File: config.mk
export PLATFORM = asap7
export DESIGN_NAME = dm_arbiter
export DESIGN_NICKNAME = d
export VERILOG_FILES = /design/src/rtl/dm_arbiter.sv
export SDC_FILE = /design/constraint.sdc
export NUM_CORES = 1
export LEC_CHECK = 0
export BUFFER_PORTS_ARGS = -buffer_cell BUFx2_ASAP7_75t_R
export CORE_ASPECT_RATIO = 1.1
export CORE_MARGIN = 1.5
export CORE_UTILIZATION = 55
export CORNER = BC
export DETAILED_ROUTE_END_ITERATION = 7
export PLACE_DENSITY = 0.86
export SYNTH_ARGS = -nofsm -noshare
export SYNTH_HDL_FRONTEND = slang
export SYNTH_SLANG_ARGS = --single-unit
File: constraint.sdc
# times in ps, capacitances in fF
create_clock -name clk -period 350 [get_ports clk]
set_input_delay 35 -clock clk [delete_from_list [all_inputs] [get_ports clk]]
set_output_delay 35 -clock clk [all_outputs]
set_load 2 [all_outputs]
File: src/rtl/dm_arbiter.sv
// Two-requester (CPU, loader) arbiter for a single data memory with fixed read latency.
// Round-robin on ties; one transaction at a time; outputs and rdata are registered.
module dm_arbiter #(
  parameter int DATA_W  = 16,
  parameter int ADDR_W  = 4,
  parameter int MEM_LAT = 1
) (
  input  logic              clk,
  input  logic              rst,
  input  logic              cpu_req,
  input  logic              cpu_we,
  input  logic [ADDR_W-1:0] cpu_addr,
  input  logic [DATA_W-1:0] cpu_wdata,
  output logic              cpu_gnt,
  output logic              cpu_ack,
  output logic [DATA_W-1:0] cpu_rdata,
  input  logic              ldr_req,
  input  logic              ldr_we,
  input  logic [ADDR_W-1:0] ldr_addr,
  input  logic [DATA_W-1:0] ldr_wdata,
  output logic              ldr_gnt,
  output logic              ldr_ack,
  output logic [DATA_W-1:0] ldr_rdata,
  output logic              mem_en,
  output logic              mem_we,
  output logic [ADDR_W-1:0] mem_addr,
  output logic [DATA_W-1:0] mem_wdata,
  input  logic [DATA_W-1:0] mem_rdata,
  output logic              busy
);

  typedef enum logic [1:0] {IDLE, GRANT, WAIT, DONE} state_t;

  localparam logic [3:0] LAT_M1 = 4'(MEM_LAT - 1);

  state_t              state_q, state_d;
  logic                owner_q, owner_d;        // 0 = CPU, 1 = loader
  logic                last_owner_q, last_owner_d;
  logic                we_q, we_d;
  logic [3:0]          cnt_q, cnt_d;
  logic [ADDR_W-1:0]   mem_addr_q, mem_addr_d;
  logic [DATA_W-1:0]   mem_wdata_q, mem_wdata_d;
  logic [DATA_W-1:0]   cpu_rdata_q, cpu_rdata_d;
  logic [DATA_W-1:0]   ldr_rdata_q, ldr_rdata_d;
  logic                cpu_gnt_q, cpu_gnt_d;
  logic                ldr_gnt_q, ldr_gnt_d;
  logic                cpu_ack_q, cpu_ack_d;
  logic                ldr_ack_q, ldr_ack_d;
  logic                mem_en_q, mem_en_d;
  logic                mem_we_q, mem_we_d;
  logic                busy_q, busy_d;
  logic                win;

  always_comb begin
    state_d      = state_q;
    owner_d      = owner_q;
    last_owner_d = last_owner_q;
    we_d         = we_q;
    cnt_d        = cnt_q;
    mem_addr_d   = mem_addr_q;
    mem_wdata_d  = mem_wdata_q;
    cpu_rdata_d  = cpu_rdata_q;
    ldr_rdata_d  = ldr_rdata_q;
    cpu_gnt_d    = 1'b0;
    ldr_gnt_d    = 1'b0;
    cpu_ack_d    = 1'b0;
    ldr_ack_d    = 1'b0;
    mem_en_d     = 1'b0;
    mem_we_d     = 1'b0;
    win          = 1'b0;

    case (state_q)
      IDLE: begin
        if (cpu_req || ldr_req) begin
          // On a tie the requester that did not win last time goes first.
          win          = (cpu_req && ldr_req) ? ~last_owner_q : ldr_req;
          state_d      = GRANT;
          owner_d      = win;
          last_owner_d = win;
          we_d         = win ? ldr_we : cpu_we;
          mem_addr_d   = win ? ldr_addr : cpu_addr;
          mem_wdata_d  = win ? ldr_wdata : cpu_wdata;
          cpu_gnt_d    = ~win;
          ldr_gnt_d    = win;
          mem_en_d     = 1'b1;
          mem_we_d     = win ? ldr_we : cpu_we;
        end
      end
      GRANT: begin
        state_d = WAIT;
        cnt_d   = LAT_M1;
      end
      WAIT: begin
        if (cnt_q == 4'd0) begin
          state_d = DONE;
          if (!we_q) begin
            if (owner_q) ldr_rdata_d = mem_rdata;
            else         cpu_rdata_d = mem_rdata;
          end
          cpu_ack_d = ~owner_q;
          ldr_ack_d = owner_q;
        end else begin
          cnt_d = cnt_q - 4'd1;
        end
      end
      DONE: begin
        state_d = IDLE;
      end
      default: begin
        state_d = IDLE;
      end
    endcase

    busy_d = (state_d != IDLE);
  end

  always_ff @(posedge clk or posedge rst) begin
    if (rst) begin
      state_q      <= IDLE;
      owner_q      <= 1'b0;
      last_owner_q <= 1'b1;
      we_q         <= 1'b0;
      cnt_q        <= 4'd0;
      mem_addr_q   <= '0;
      mem_wdata_q  <= '0;
      cpu_rdata_q  <= '0;
      ldr_rdata_q  <= '0;
      cpu_gnt_q    <= 1'b0;
      ldr_gnt_q    <= 1'b0;
      cpu_ack_q    <= 1'b0;
      ldr_ack_q    <= 1'b0;
      mem_en_q     <= 1'b0;
      mem_we_q     <= 1'b0;
      busy_q       <= 1'b0;
    end else begin
      state_q      <= state_d;
      owner_q      <= owner_d;
      last_owner_q <= last_owner_d;
      we_q         <= we_d;
      cnt_q        <= cnt_d;
      mem_addr_q   <= mem_addr_d;
      mem_wdata_q  <= mem_wdata_d;
      cpu_rdata_q  <= cpu_rdata_d;
      ldr_rdata_q  <= ldr_rdata_d;
      cpu_gnt_q    <= cpu_gnt_d;
      ldr_gnt_q    <= ldr_gnt_d;
      cpu_ack_q    <= cpu_ack_d;
      ldr_ack_q    <= ldr_ack_d;
      mem_en_q     <= mem_en_d;
      mem_we_q     <= mem_we_d;
      busy_q       <= busy_d;
    end
  end

  assign cpu_gnt   = cpu_gnt_q;
  assign ldr_gnt   = ldr_gnt_q;
  assign cpu_ack   = cpu_ack_q;
  assign ldr_ack   = ldr_ack_q;
  assign cpu_rdata = cpu_rdata_q;
  assign ldr_rdata = ldr_rdata_q;
  assign mem_en    = mem_en_q;
  assign mem_we    = mem_we_q;
  assign mem_addr  = mem_addr_q;
  assign mem_wdata = mem_wdata_q;
  assign busy      = busy_q;

endmodule

# ---- After elaboration in Yosys (flattened, before gate mapping)
# Cells that the tools add are included.
dict set report op_classes {
  reduce_logical 10
  mux 21
  n_lt_le_gt_ge 0
  eq_ne 4
  div 0
  bitwise 4
  n_addsub 1
  multipliers 0
  shifts 0
}
# op n
set op_table {}
lappend op_table {{2-to-1 mux 16 bit} 1}
lappend op_table {{2-to-1 mux 1 bit} 14}
lappend op_table {{2-to-1 mux 4 bit} 2}
lappend op_table {{one-hot mux 2 bit (4 select lines)} 1}
lappend op_table {{one-hot mux 4 bit (2 select lines)} 1}
lappend op_table {{AND reduction 4 bit} 2}
lappend op_table {{equality test 2 bit, second input constant} 2}
lappend op_table {{zero test 4 bit} 1}
lappend op_table {{2-to-1 mux 2 bit} 2}
lappend op_table {{NOT 1 bit} 4}
lappend op_table {{AND reduction 2 bit} 2}
lappend op_table {{nonzero test 2 bit} 2}
lappend op_table {{subtractor 4 x 1 -> 4 bit, second input constant} 1}
lappend op_table {{equality test 2 x 1 -> 1 bit, second input constant} 1}
lappend op_table {{zero test 2 bit} 1}
lappend op_table {{inequality test 2 bit, second input constant} 1}
lappend op_table {{logical AND 1 bit} 1}
lappend op_table {{logical OR 1 bit} 1}
dict set report word_totals {
  ramBits 0
  wordCells 56
  out_inout_bits 59
  ff_bits 68
  input_bits 62
  memories 0
  latchBits 0
  romBits 0
}

# ---- Logic depth before layout (Yosys ltp)
# Gate-level depths: netlist of run 1.
dict set report logic_depth {
  ltp_word 5
  depth_mapped 7
  mapped_depth_nobuf 5
}

# ---- Worst setup path after synthesis of run 1
# No wires, ideal clock.
dict set report synth_path {
  path_kind {reg-to-reg}
  startpoint {reg cnt_q[3]}
  endpoint {reg ldr_rdata_q[0] (netlist: ldr_rdata[0])}
  setup_ps 14.6
  n_path_buf 3
  setup_slack_ps 176.8
  synth_period_minus_slack_ps 173.2
  t_required_ps 335.4
  t_arrival_ps 158.5
  path_stages_with_launch 8
  cell_sequence {DFFASRHQNx1 -> BUFx12f -> NAND3x2 -> OR5x1 -> BUFx6f -> BUFx12f -> NAND2x1 -> OA21x2}
}
dict set report synth_via {
  elab_chain_len 2
}
# element line
set synth_rtl {}
lappend synth_rtl {{start: declaration} 40} ;# logic [3:0] cnt_q, cnt_d;
lappend synth_rtl {{start signal: assignment} 140} ;# cnt_q <= cnt_d;
lappend synth_rtl {{zero test 4 bit} 94} ;# if (cnt_q == 4'd0) begin
lappend synth_rtl {{AND reduction 4 bit (no line)} --}
lappend synth_rtl {{end signal: assignment} 144} ;# ldr_rdata_q <= ldr_rdata_d;
lappend synth_rtl {{end: declaration} 44} ;# logic [DATA_W-1:0] ldr_rdata_q, ldr_rdata_d;
# Every way passes these cells.
# A chain may end at the register's enable or synchronous reset.

# ---- Worst setup path after layout of run 1
dict set report layout_path {
  startpoint {reg state_q[0]}
  endpoint {reg mem_addr_q[3] (netlist: mem_addr[3])}
}
dict set report layout_via {
  elab_chain_len 2
}
# element line
set layout_rtl {}
lappend layout_rtl {{start: declaration} 36} ;# state_t state_q, state_d;
lappend layout_rtl {{start signal: assignment} 136} ;# state_q <= state_d;
lappend layout_rtl {{zero test 2 bit} 72} ;# case (state_q)
lappend layout_rtl {{AND reduction 2 bit (no line)} --}
lappend layout_rtl {{end signal: assignment} 141} ;# mem_addr_q <= mem_addr_d;
lappend layout_rtl {{end: declaration} 41} ;# logic [ADDR_W-1:0] mem_addr_q, mem_addr_d;
# Every way passes these cells.

==> results.toml, run 1 <==
[logic_synthesis]
synth_cell_types = 29
yosys.area.top_type = "DFFASRHQNx1"
synth_top_area_share_pct = 54.4
syn_inst = 309
synth_area_sq_um = 47.4
synth.avg_cell_area_sq_um = 0.153
yosys_warnings = 1
synthTopCellsByArea = "DFFASRHQNx1 (54%), OA21x2 (7.3%), NAND2x1 (6.5%)"
synth_seq_cells = 68
yosysSeqAreaShare_pct = 54.4

[layout]
final_cells = 587
drive_above_1_share_pct = 45.3
synthToLayoutAreaGrowth_pct = 30.2
finalInstanceArea_sq_um = 61.7
fin_nets = 574
fillers = 421
antennaDiodeCount = 0

[critical_path]
crit_start = "state_q[0]$_DFF_PP0_"
crit_arrival_ps = 273
worstReg2RegStart = "state_q[0]$_DFF_PP0_"
crit_path_cell_trace = "AND2x4, OAI21x1, INVx3, AND3x1, AO221x1"
crit_type = "flop to flop"
end_kind = "flop"
crit_slowest_cell = "DFFASRHQNx1"
cp_num_buf_inv = 1
slowest_delay_ps = 70
cp_top_family = "flip-flops"
start_kind = "flop"
cp_max_fo = 25
required_ps = 382

[routing]
vias = 3480
wl_m3_um = 472
drt-initial-drc-count = 112
viasPerCell = 5.93
routed_wl_um = 1010
dr.pass1.iters = 4
m4WireLength_um = 162
ant_nets = 0
drt_drc_violations_left = 0
wl_per_cell_um = 1.72
m2Wirelength_um = 341

[power]
powerDensity_nw_per_um2 = 24500
power.share.combinational_pct = 48.5
p_switching_w = 0.000548
ir_drop_v = 0.00520
p_seq_share_pct = 38.5
p_sw_share_pct = 36.3
clkPwrFrac_pct = 13.0
p_leak_nw = 27.9
internal_power_w = 0.000963

[cts]
cts.path.max_buffers = 2
clock_latency_ps = 45
postCtsSetupRepairBufs = 0
cts_resized = 0
cts_root_buf = "BUFx2"
h-tree-depth = 3
cts_sinks = 68
path_clk_slew_ps = 27
numCtsBuffers = 9
holdBufCountCts = 1
cts_tree = "done"

[die]
dieArea_sq_um = 151
fp.dieH_um = 12.7
core_area_sq_um = 83.2
die_w_um = 11.9
start_util_pct = 57.0
fp-row-count = 35
io_pins = 121

[grt]
grt_pass1_wl_um = 1590
gr-total-overflow = 0
grt_max_degree = 39
grt_usage_pct = 8.15
grt_pass1_vias = 3252

[place]
routabilityCongestion = 0.558
dpl.hpwl_um = 771
placedCellCount = 550
placed_area_sq_um = 58.6
io_buffers = 120

[outcome]
outcome = "completed"

[worst_hold_path]
hold_path.class = "primary input to flop"
hp-start = "mem_rdata[9]"

[job]
maxCapViolations = 0

[sta]
worst_slew_pin_slew_ps = 122
slew_headroom_pct = 61.7
setup_tns_ps = 0
hold_viol_final = 0
skew_ps = 3.53
period_share_pct = 68.8
grt_setup_unrepaired = "no"
setup_viol_count_final = 0
drv_slew = 0
clock.fmax_mhz = 4150
post-route-min-period_ps = 241
-- layout by cell type, fill, tap and decap left out, types with 9 or more instances in the layout --
cell type,n
OA21x2,34
DFFASRHQNx1,68
OA22x2,15
AND3x1,9
AO21x1,18
AND2x2,17
INVx1,67
TIEHIx1,68
BUFx2,151
NAND2x1,35
-- cell families after synthesis --
| family | share of synthesized area (%) |
|---|---|
| other | 0.0923 |
| buffers and inverters | 12.2 |
| AO/OA/AOI/OAI | 19.3 |
| flip-flops | 54.4 |
| XOR/XNOR | 0.338 |
| AND/OR/NAND/NOR | 13.6 |
-- sequential cells by signal, summed over array words and instances, names as in the netlist --
name          cells
busy              1
cnt_q             4
cpu_ack           1
cpu_gnt           1
cpu_rdata        16
last_owner_q      1
ldr_ack           1
ldr_gnt           1
ldr_rdata        16
mem_addr          4
mem_en            1
mem_wdata        16
mem_we            1
owner_q           1
state_q           2
we_q              1
-- synthesized netlist by cell type (all sizes together) --
cell	count
AND2	18
AND3	9
AO21	18
AO22	1
AO221	5
AO222	1
AO32	2
AOI211	1
BUF	19
DFFASRHQN	68
INV	69
NAND2	35
NAND3	1
NOR2	1
OA21	34
OA22	15
OAI21	4
OR2	1
OR3	2
OR4	1
OR5	2
TIEHI	1
XOR2	1
-- power groups by stage --
stage          registers, W  clock network [W]  logic, W
6_report           0.000583           0.000196  0.000733
5_1_grt            0.000591           0.000206  0.000771
4_1_cts            0.000583           0.000197  0.000733
3_5_place_dp       0.000593                  0  0.000730
3_3_place_gp       0.000589                  0  0.000722
2_1_floorplan      0.000573                  0  0.000595
-- metrics by stage --
| stage | hold slack [ps] | setup slack, ps | total power (W) | util [%] |
|---|---|---|---|---|
| after CTS | 0.182 | 110 | 0.00151 | 72.5 |
| after global routing | 0.00484 | 99.3 | 0.00157 | 74.2 |
| after global placement | 43.8 | 117 | 0.00131 | 70.5 |
| after floorplan | 37.0 | 136 | 0.00117 | - |
| after detailed placement | 44.7 | 114 | 0.00132 | 70.5 |
| final | 2.72 | 109 | 0.00151 | 74.2 |
-- path summary, 6_finish.rpt --
kind / endpoint / slack [ps] / depth (start not counted)
setup / recovery: mem_addr[3]$_DFFE_PP0P_ / 109 / 5
hold / removal: ldr_rdata[9]$_DFFE_PP0P_ / 3 / 2
setup reg to reg: mem_addr[3]$_DFFE_PP0P_ / 109 / 5
hold reg to reg: cpu_ack$_DFF_PP0_ / 43 / 1
max in group asynchronous: ldr_rdata[7]$_DFFE_PP0P_ / 256 / 3
min in group asynchronous: mem_wdata[7]$_DFFE_PP0P_ / 9 / 2
-- layout make-up --
class,instances,area [sq um],area share [%]
multi-input combinational,152,15.8,25.6
tie,68,2.97,4.82
inverter,69,3.06,4.96
timing repair buffer,144,10.5,17.1
tap,70,2.04,3.31
sequential,68,25.8,41.8
clock inverter,4,0.365,0.590
clock buffer,12,1.20,1.94
-- metal layers --
| metal | GRT usage (%) | vias up | share of wire, % |
|---|---|---|---|
| M7 | 0 | - | 0 |
| M6 | 0 | 0 | 0 |
| M5 | 3.13 | 0 | 3.2 |
| M4 | 5.46 | 45 | 16 |
| M3 | 15.0 | 275 | 47 |
| M2 | 17.0 | 1847 | 34 |
| M1 | - | 1313 | - |
No activity file was read; power rests on OpenSTA's default activity.
==> run 2, diff against run 1 <==
--- a/config.mk
+++ b/config.mk
@@ -8,10 +8,10 @@
 export BUFFER_PORTS_ARGS = -buffer_cell BUFx2_ASAP7_75t_R
 export CORE_ASPECT_RATIO = 1.1
 export CORE_MARGIN = 1.5
-export CORE_UTILIZATION = 55
+export CORE_UTILIZATION = 47
 export CORNER = BC
 export DETAILED_ROUTE_END_ITERATION = 7
-export PLACE_DENSITY = 0.86
+export PLACE_DENSITY = 0.78
 export SYNTH_ARGS = -nofsm -noshare
 export SYNTH_HDL_FRONTEND = slang
 export SYNTH_SLANG_ARGS = --single-unit
==> constraint.sdc (replaced) <==
# times in ps, capacitances in fF
create_clock -name clk -period 210 [get_ports clk]
set_input_delay 21 -clock clk [delete_from_list [all_inputs] [get_ports clk]]
set_output_delay 21 -clock clk [all_outputs]
set_load 2 [all_outputs]
==> run 2 against run 1 <==
Net effect:
- clock power rose by 61%
- via count grew 8.8%
- highest routed layer unchanged
- clock-buffer cell count unchanged
- combinational power grew 84%
- die area rose by 13%
- sequential share of layout area decreased by 3.4 points
- fmax grew 31%
- non-clock buffer count increased by 70
- sequential power increased by 65%
- cell area grew 8.9%
- wire length increased by 13%
- register-to-register slack lost 83 ps
==> results.toml, run 2 (synthesis results as in run 1) <==
[outcome]
outcome = "completed"

[layout]
layout_commonest_cell = "BUFx2"
fillers = 477
drive_above_1_share_pct = 51.8
fin_nets = 644
synthToLayoutAreaGrowth_pct = 41.8
layout_common_cells = "BUFx2 (214), DFFASRHQNx1 (68), TIEHIx1 (68), INVx1 (67), NAND2x1 (35)"
post-route-util_pct = 68.6
antennaDiodeCount = 0
final_cells = 663

[routing]
viasPerCell = 5.71
routed_wl_um = 1140
m2Wirelength_um = 407
m4WireLength_um = 176
wl_per_cell_um = 1.71
drt-initial-drc-count = 100
ant_nets = 0
drt_drc_violations_left = 0
dr.pass1.iters = 3
wl_m3_um = 506
vias = 3785

[critical_path]
cp_num_buf_inv = 1
r2r_slack_ps = 26
required_ps = 244
slowest_delay_ps = 55
cp-endpoint = "ldr_rdata[4]$_DFFE_PP0P_"
reg2reg_depth = 5
start_kind = "flop"
crit_path_cell_trace = "NAND2x1, OR5x1, BUFx6f, NAND2x1, OA21x2"
crit_path_frequent_cell = "NAND2x1"
crit_start = "cnt_q[0]$_DFFE_PP0P_"
crit_slowest_cell = "DFFASRHQNx1"
end_kind = "flop"
crit_cells = 5
timing.rr.end = "ldr_rdata[4]$_DFFE_PP0P_"
worstReg2RegStart = "cnt_q[0]$_DFFE_PP0P_"
cp_top_family = "simple AND/OR/NAND/NOR gates"
crit_arrival_ps = 218
cp_max_fo = 32
crit_type = "flop to flop"

[sta]
grt_setup_unrepaired = "no"
clock.fmax_mhz = 5430
worst_slew_pin_slew_ps = 90.7
period_share_pct = 87.7
post-route-min-period_ps = 184
drv_slew = 0
setup_tns_ps = 0
worst_slack_ps = 25.7
slew_headroom_pct = 71.6
hold_viol_final = 0
skew_ps = 4.21
setup_viol_count_final = 0
worst_hold_slack_ps = 3.24

[cts]
cts_root_buf = "BUFx2"
cts_tree = "done"
cts_sinks = 68
h-tree-depth = 3
holdBufCountCts = 77
postCtsSetupRepairBufs = 0
clock_latency_ps = 47
cts_resized = 0
cts.path.max_buffers = 2
path_clk_slew_ps = 26
numCtsBuffers = 9

[place]
routabilityCongestion = 0.541
dpl.hpwl_um = 773
io_buffers = 120
pre_cts_ws_ps = 36.0
placedCellCount = 563

[grt]
grt_max_degree = 33
grt_pass1_vias = 3623
grt_pass1_wl_um = 1770
grt_usage_pct = 7.91
gr-total-overflow = 0

[power]
powerDensity_nw_per_um2 = 39100
ir_drop_v = 0.0106
p_leak_nw = 31.6

[die]
die_w_um = 12.6
fp-row-count = 38
fp.dieH_um = 13.5
core_area_sq_um = 98.1
start_util_pct = 48.3
io_pins = 121
dieArea_sq_um = 170

[worst_hold_path]
hold_path.class = "primary input to flop"
hp-start = "cpu_req"

[job]
maxCapViolations = 0
## run 2: worst reg2reg max path: stages, from the launching register on
cell and delay [ps]:
DFFASRHQNx1 55, NAND2x1 15, OR5x1 37, BUFx6f 22, NAND2x1 26, OA21x2 17
## run 2: layout make-up
cell class | count | area [sq um] | share of cell area [%]
Sequential cell | 68 | 25.8 | 38.3
Clock buffer | 12 | 1.14 | 1.69
Tie cell | 68 | 2.97 | 4.42
Clock inverter | 4 | 0.365 | 0.542
Timing Repair Buffer | 214 | 15.9 | 23.7
Tap cell | 76 | 2.22 | 3.30
Inverter | 69 | 3.06 | 4.55
Multi-Input combinational cell | 152 | 15.8 | 23.5
## run 2: report_power, final
| group | leakage [nW] | internal (W) | total (W) | switching [W] |
|---|---|---|---|---|
| clock network | 1.09 | 0.000130 | 0.000316 | 0.000186 |
| logic | 22.5 | 0.000724 | 0.00135 | 0.000627 |
| registers | 8.06 | 0.000825 | 0.000961 | 0.000136 |
## run 2: how the worst min path moves through the flow
stage                                            to  cells after the start
after floorplan                    mem_we$_DFF_PP0_                      1
after global placement             mem_we$_DFF_PP0_                      2
after detailed placement           mem_we$_DFF_PP0_                      2
after CTS                 mem_wdata[14]$_DFFE_PP0P_                      3
after global routing               we_q$_DFFE_PP0P_                      3
final                              mem_en$_DFF_PP0_                      3
## run 2: stage by stage
stage / cell area [sq um] / total power [W]
floorplan: 50.3 / 0.00195
global placement: 59.6 / 0.00220
detailed placement: 59.6 / 0.00222
CTS: 66.7 / 0.00263
global route: 67.2 / 0.00272
finish: 67.2 / 0.00263
## run 2: layer usage
layer	up-vias	part of all wire, %	global-route usage (%)
M1	1453	-	-
M2	1990	36	16.8
M3	292	45	14.4
M4	50	15	5.22
M5	0	4.0	2.80
M6	0	0	0
M7	-	0	0
==> run 3, diff against run 2 <==
--- a/config.mk
+++ b/config.mk
@@ -8,10 +8,11 @@
 export BUFFER_PORTS_ARGS = -buffer_cell BUFx2_ASAP7_75t_R
 export CORE_ASPECT_RATIO = 1.1
 export CORE_MARGIN = 1.5
-export CORE_UTILIZATION = 47
+export CORE_UTILIZATION = 48
 export CORNER = BC
+export CTS_BUF_LIST = BUFx8_ASAP7_75t_R
 export DETAILED_ROUTE_END_ITERATION = 7
-export PLACE_DENSITY = 0.78
+export PLACE_DENSITY = 0.79
 export SYNTH_ARGS = -nofsm -noshare
 export SYNTH_HDL_FRONTEND = slang
 export SYNTH_SLANG_ARGS = --single-unit
==> run 3 against run 2 <==
Net effect:
- the flow now finishes with violations (negative hold slack)
- cell count shrank 8.7%
- wire length is 9.2% lower
- sequential share of layout area up 2.2 points
- critical path type unchanged
- critical endpoint is now mem_wdata[0]$_DFFE_PP0P_
- largest power group unchanged
==> results.toml, run 3 (synthesis results as in run 1) <==
[outcome]
outcome = "finished with violations"
violations = "negative hold slack"

[sta]
period_share_pct = 88.0
worst_slew_pin_slew_ps = 105
drv_slew = 0
clock.fmax_mhz = 5410
worst_hold_slack_ps = -0.927
setup_tns_ps = 0
worst_slack_ps = 25.2
hold_viol_final = 1
slew_headroom_pct = 67.1
post-route-min-period_ps = 185
skew_ps = 2.36
grt_setup_unrepaired = "no"
setup_viol_count_final = 0

[die]
start_util_pct = 48.9
dieArea_sq_um = 167
fp.dieH_um = 13.4
io_pins = 121
core_area_sq_um = 97.0
die_w_um = 12.5
fp-row-count = 38

[power]
p_leak_nw = 29.7
power.share.combinational_pct = 47.7
p_sw_share_pct = 35.3
p_seq_share_pct = 36.9
internal_power_w = 0.00169
p_switching_w = 0.000925
ir_drop_v = 0.0106
powerDensity_nw_per_um2 = 41200
clkPwrFrac_pct = 15.4

[layout]
fin_nets = 586
antennaDiodeCount = 0
post-route-util_pct = 65.5
layout_commonest_cell = "BUFx2"
drive_above_1_share_pct = 46.3
layout_common_cells = "BUFx2 (144), INVx1 (68), DFFASRHQNx1 (68), TIEHIx1 (68), NAND2x1 (35)"
finalInstanceArea_sq_um = 63.6
synthToLayoutAreaGrowth_pct = 34.1

[routing]
routed_wl_um = 1030
wl_per_cell_um = 1.71
drt-initial-drc-count = 51
viasPerCell = 5.74
ant_nets = 0
dr.pass1.iters = 4
drt_drc_violations_left = 0
vias = 3471

[cts]
cts_tree = "done"
clock_latency_ps = 40
cts_resized = 0
cts_sinks = 68
path_clk_slew_ps = 12
cts_root_buf = "BUFx8"
cts.path.max_buffers = 2
holdBufCountCts = 24
h-tree-depth = 3
numCtsBuffers = 9
postCtsSetupRepairBufs = 0

[critical_path]
start_kind = "flop"
worstReg2RegStart = "state_q[0]$_DFF_PP0_"
r2r_slack_ps = 25
crit_type = "flop to flop"
end_kind = "flop"
required_ps = 237
timing.rr.end = "mem_wdata[0]$_DFFE_PP0P_"
crit_start = "state_q[0]$_DFF_PP0_"
reg2reg_depth = 6
crit_arrival_ps = 212
cp_max_fo = 25

[place]
io_buffers = 120
placed_area_sq_um = 59.7
routabilityCongestion = 0.560
pre_cts_ws_ps = 29.6
dpl.hpwl_um = 788

[grt]
gr-total-overflow = 0
m2_usage_pct = 16.7
grt_max_degree = 33
grt_usage_pct = 7.69
grt_use_m3_pct = 13.2
use_m4_pct = 5.95
grt_pass1_wl_um = 1640
grt-busiest-layer = "M2"
grt_pass1_vias = 3311

[worst_hold_path]
hold_path.class = "primary input to asynchronous set/reset pin"

[job]
maxCapViolations = 0
==> run 3: through the flow <==
| step | total power, W | cells |
|---|---|---|
| detailed placement | 0.00222 | 565 |
| CTS | 0.00263 | 605 |
| global placement | 0.00220 | 565 |
| finish | 0.00262 | 605 |
| floorplan | 0.00195 | 376 |
| global route | 0.00271 | 605 |
==> run 3: worst max-delay path by stage <==
stage / cells past startpoint / to
2_1_floorplan: 1 / last_owner_q$_DFFE_PP1P_
3_3_place_gp: 6 / we_q$_DFFE_PP0P_
3_5_place_dp: 5 / ldr_rdata[10]$_DFFE_PP0P_
4_1_cts: 5 / ldr_rdata[1]$_DFFE_PP0P_
5_1_grt: 5 / ldr_rdata[0]$_DFFE_PP0P_
6_report: 6 / mem_wdata[0]$_DFFE_PP0P_
==> run 3: power by group through the flow <==
stage | sequential (W) | combinational [W] | clock [W]
2_1_floorplan | 0.000956 | 0.000991 | 0
3_5_place_dp | 0.000979 | 0.00124 | 0
4_1_cts | 0.000969 | 0.00126 | 0.000405
6_report | 0.000967 | 0.00125 | 0.000403
3_3_place_gp | 0.000975 | 0.00123 | 0
5_1_grt | 0.000981 | 0.00131 | 0.000421
==> run 3: area by class of cell <==
type | instances | area, sq um
multi-input cells | 152 | 15.8
tie cells | 68 | 2.97
flip-flops and latches | 68 | 25.8
inverters | 69 | 3.06
fillers | 496 | 33.4
clock buffers | 9 | 1.57
repair buffers | 156 | 11.7
well taps | 76 | 2.22
clock inverters | 7 | 0.510
==> run 3: critical path, cell delays in order (launching register included) <==
cell	delay, ps
DFFASRHQNx1	50
BUFx3	23
AND2x4	17
OAI21x1	12
INVx3	21
AND3x1	23
AO221x2	16
==> run 3: metal layers <==
metal | vias up | wire length (um)
M5 | 0 | 34
M1 | 1337 | -
M6 | 0 | 0
M4 | 46 | 185
M2 | 1814 | 370
M3 | 274 | 441
M7 | - | 0
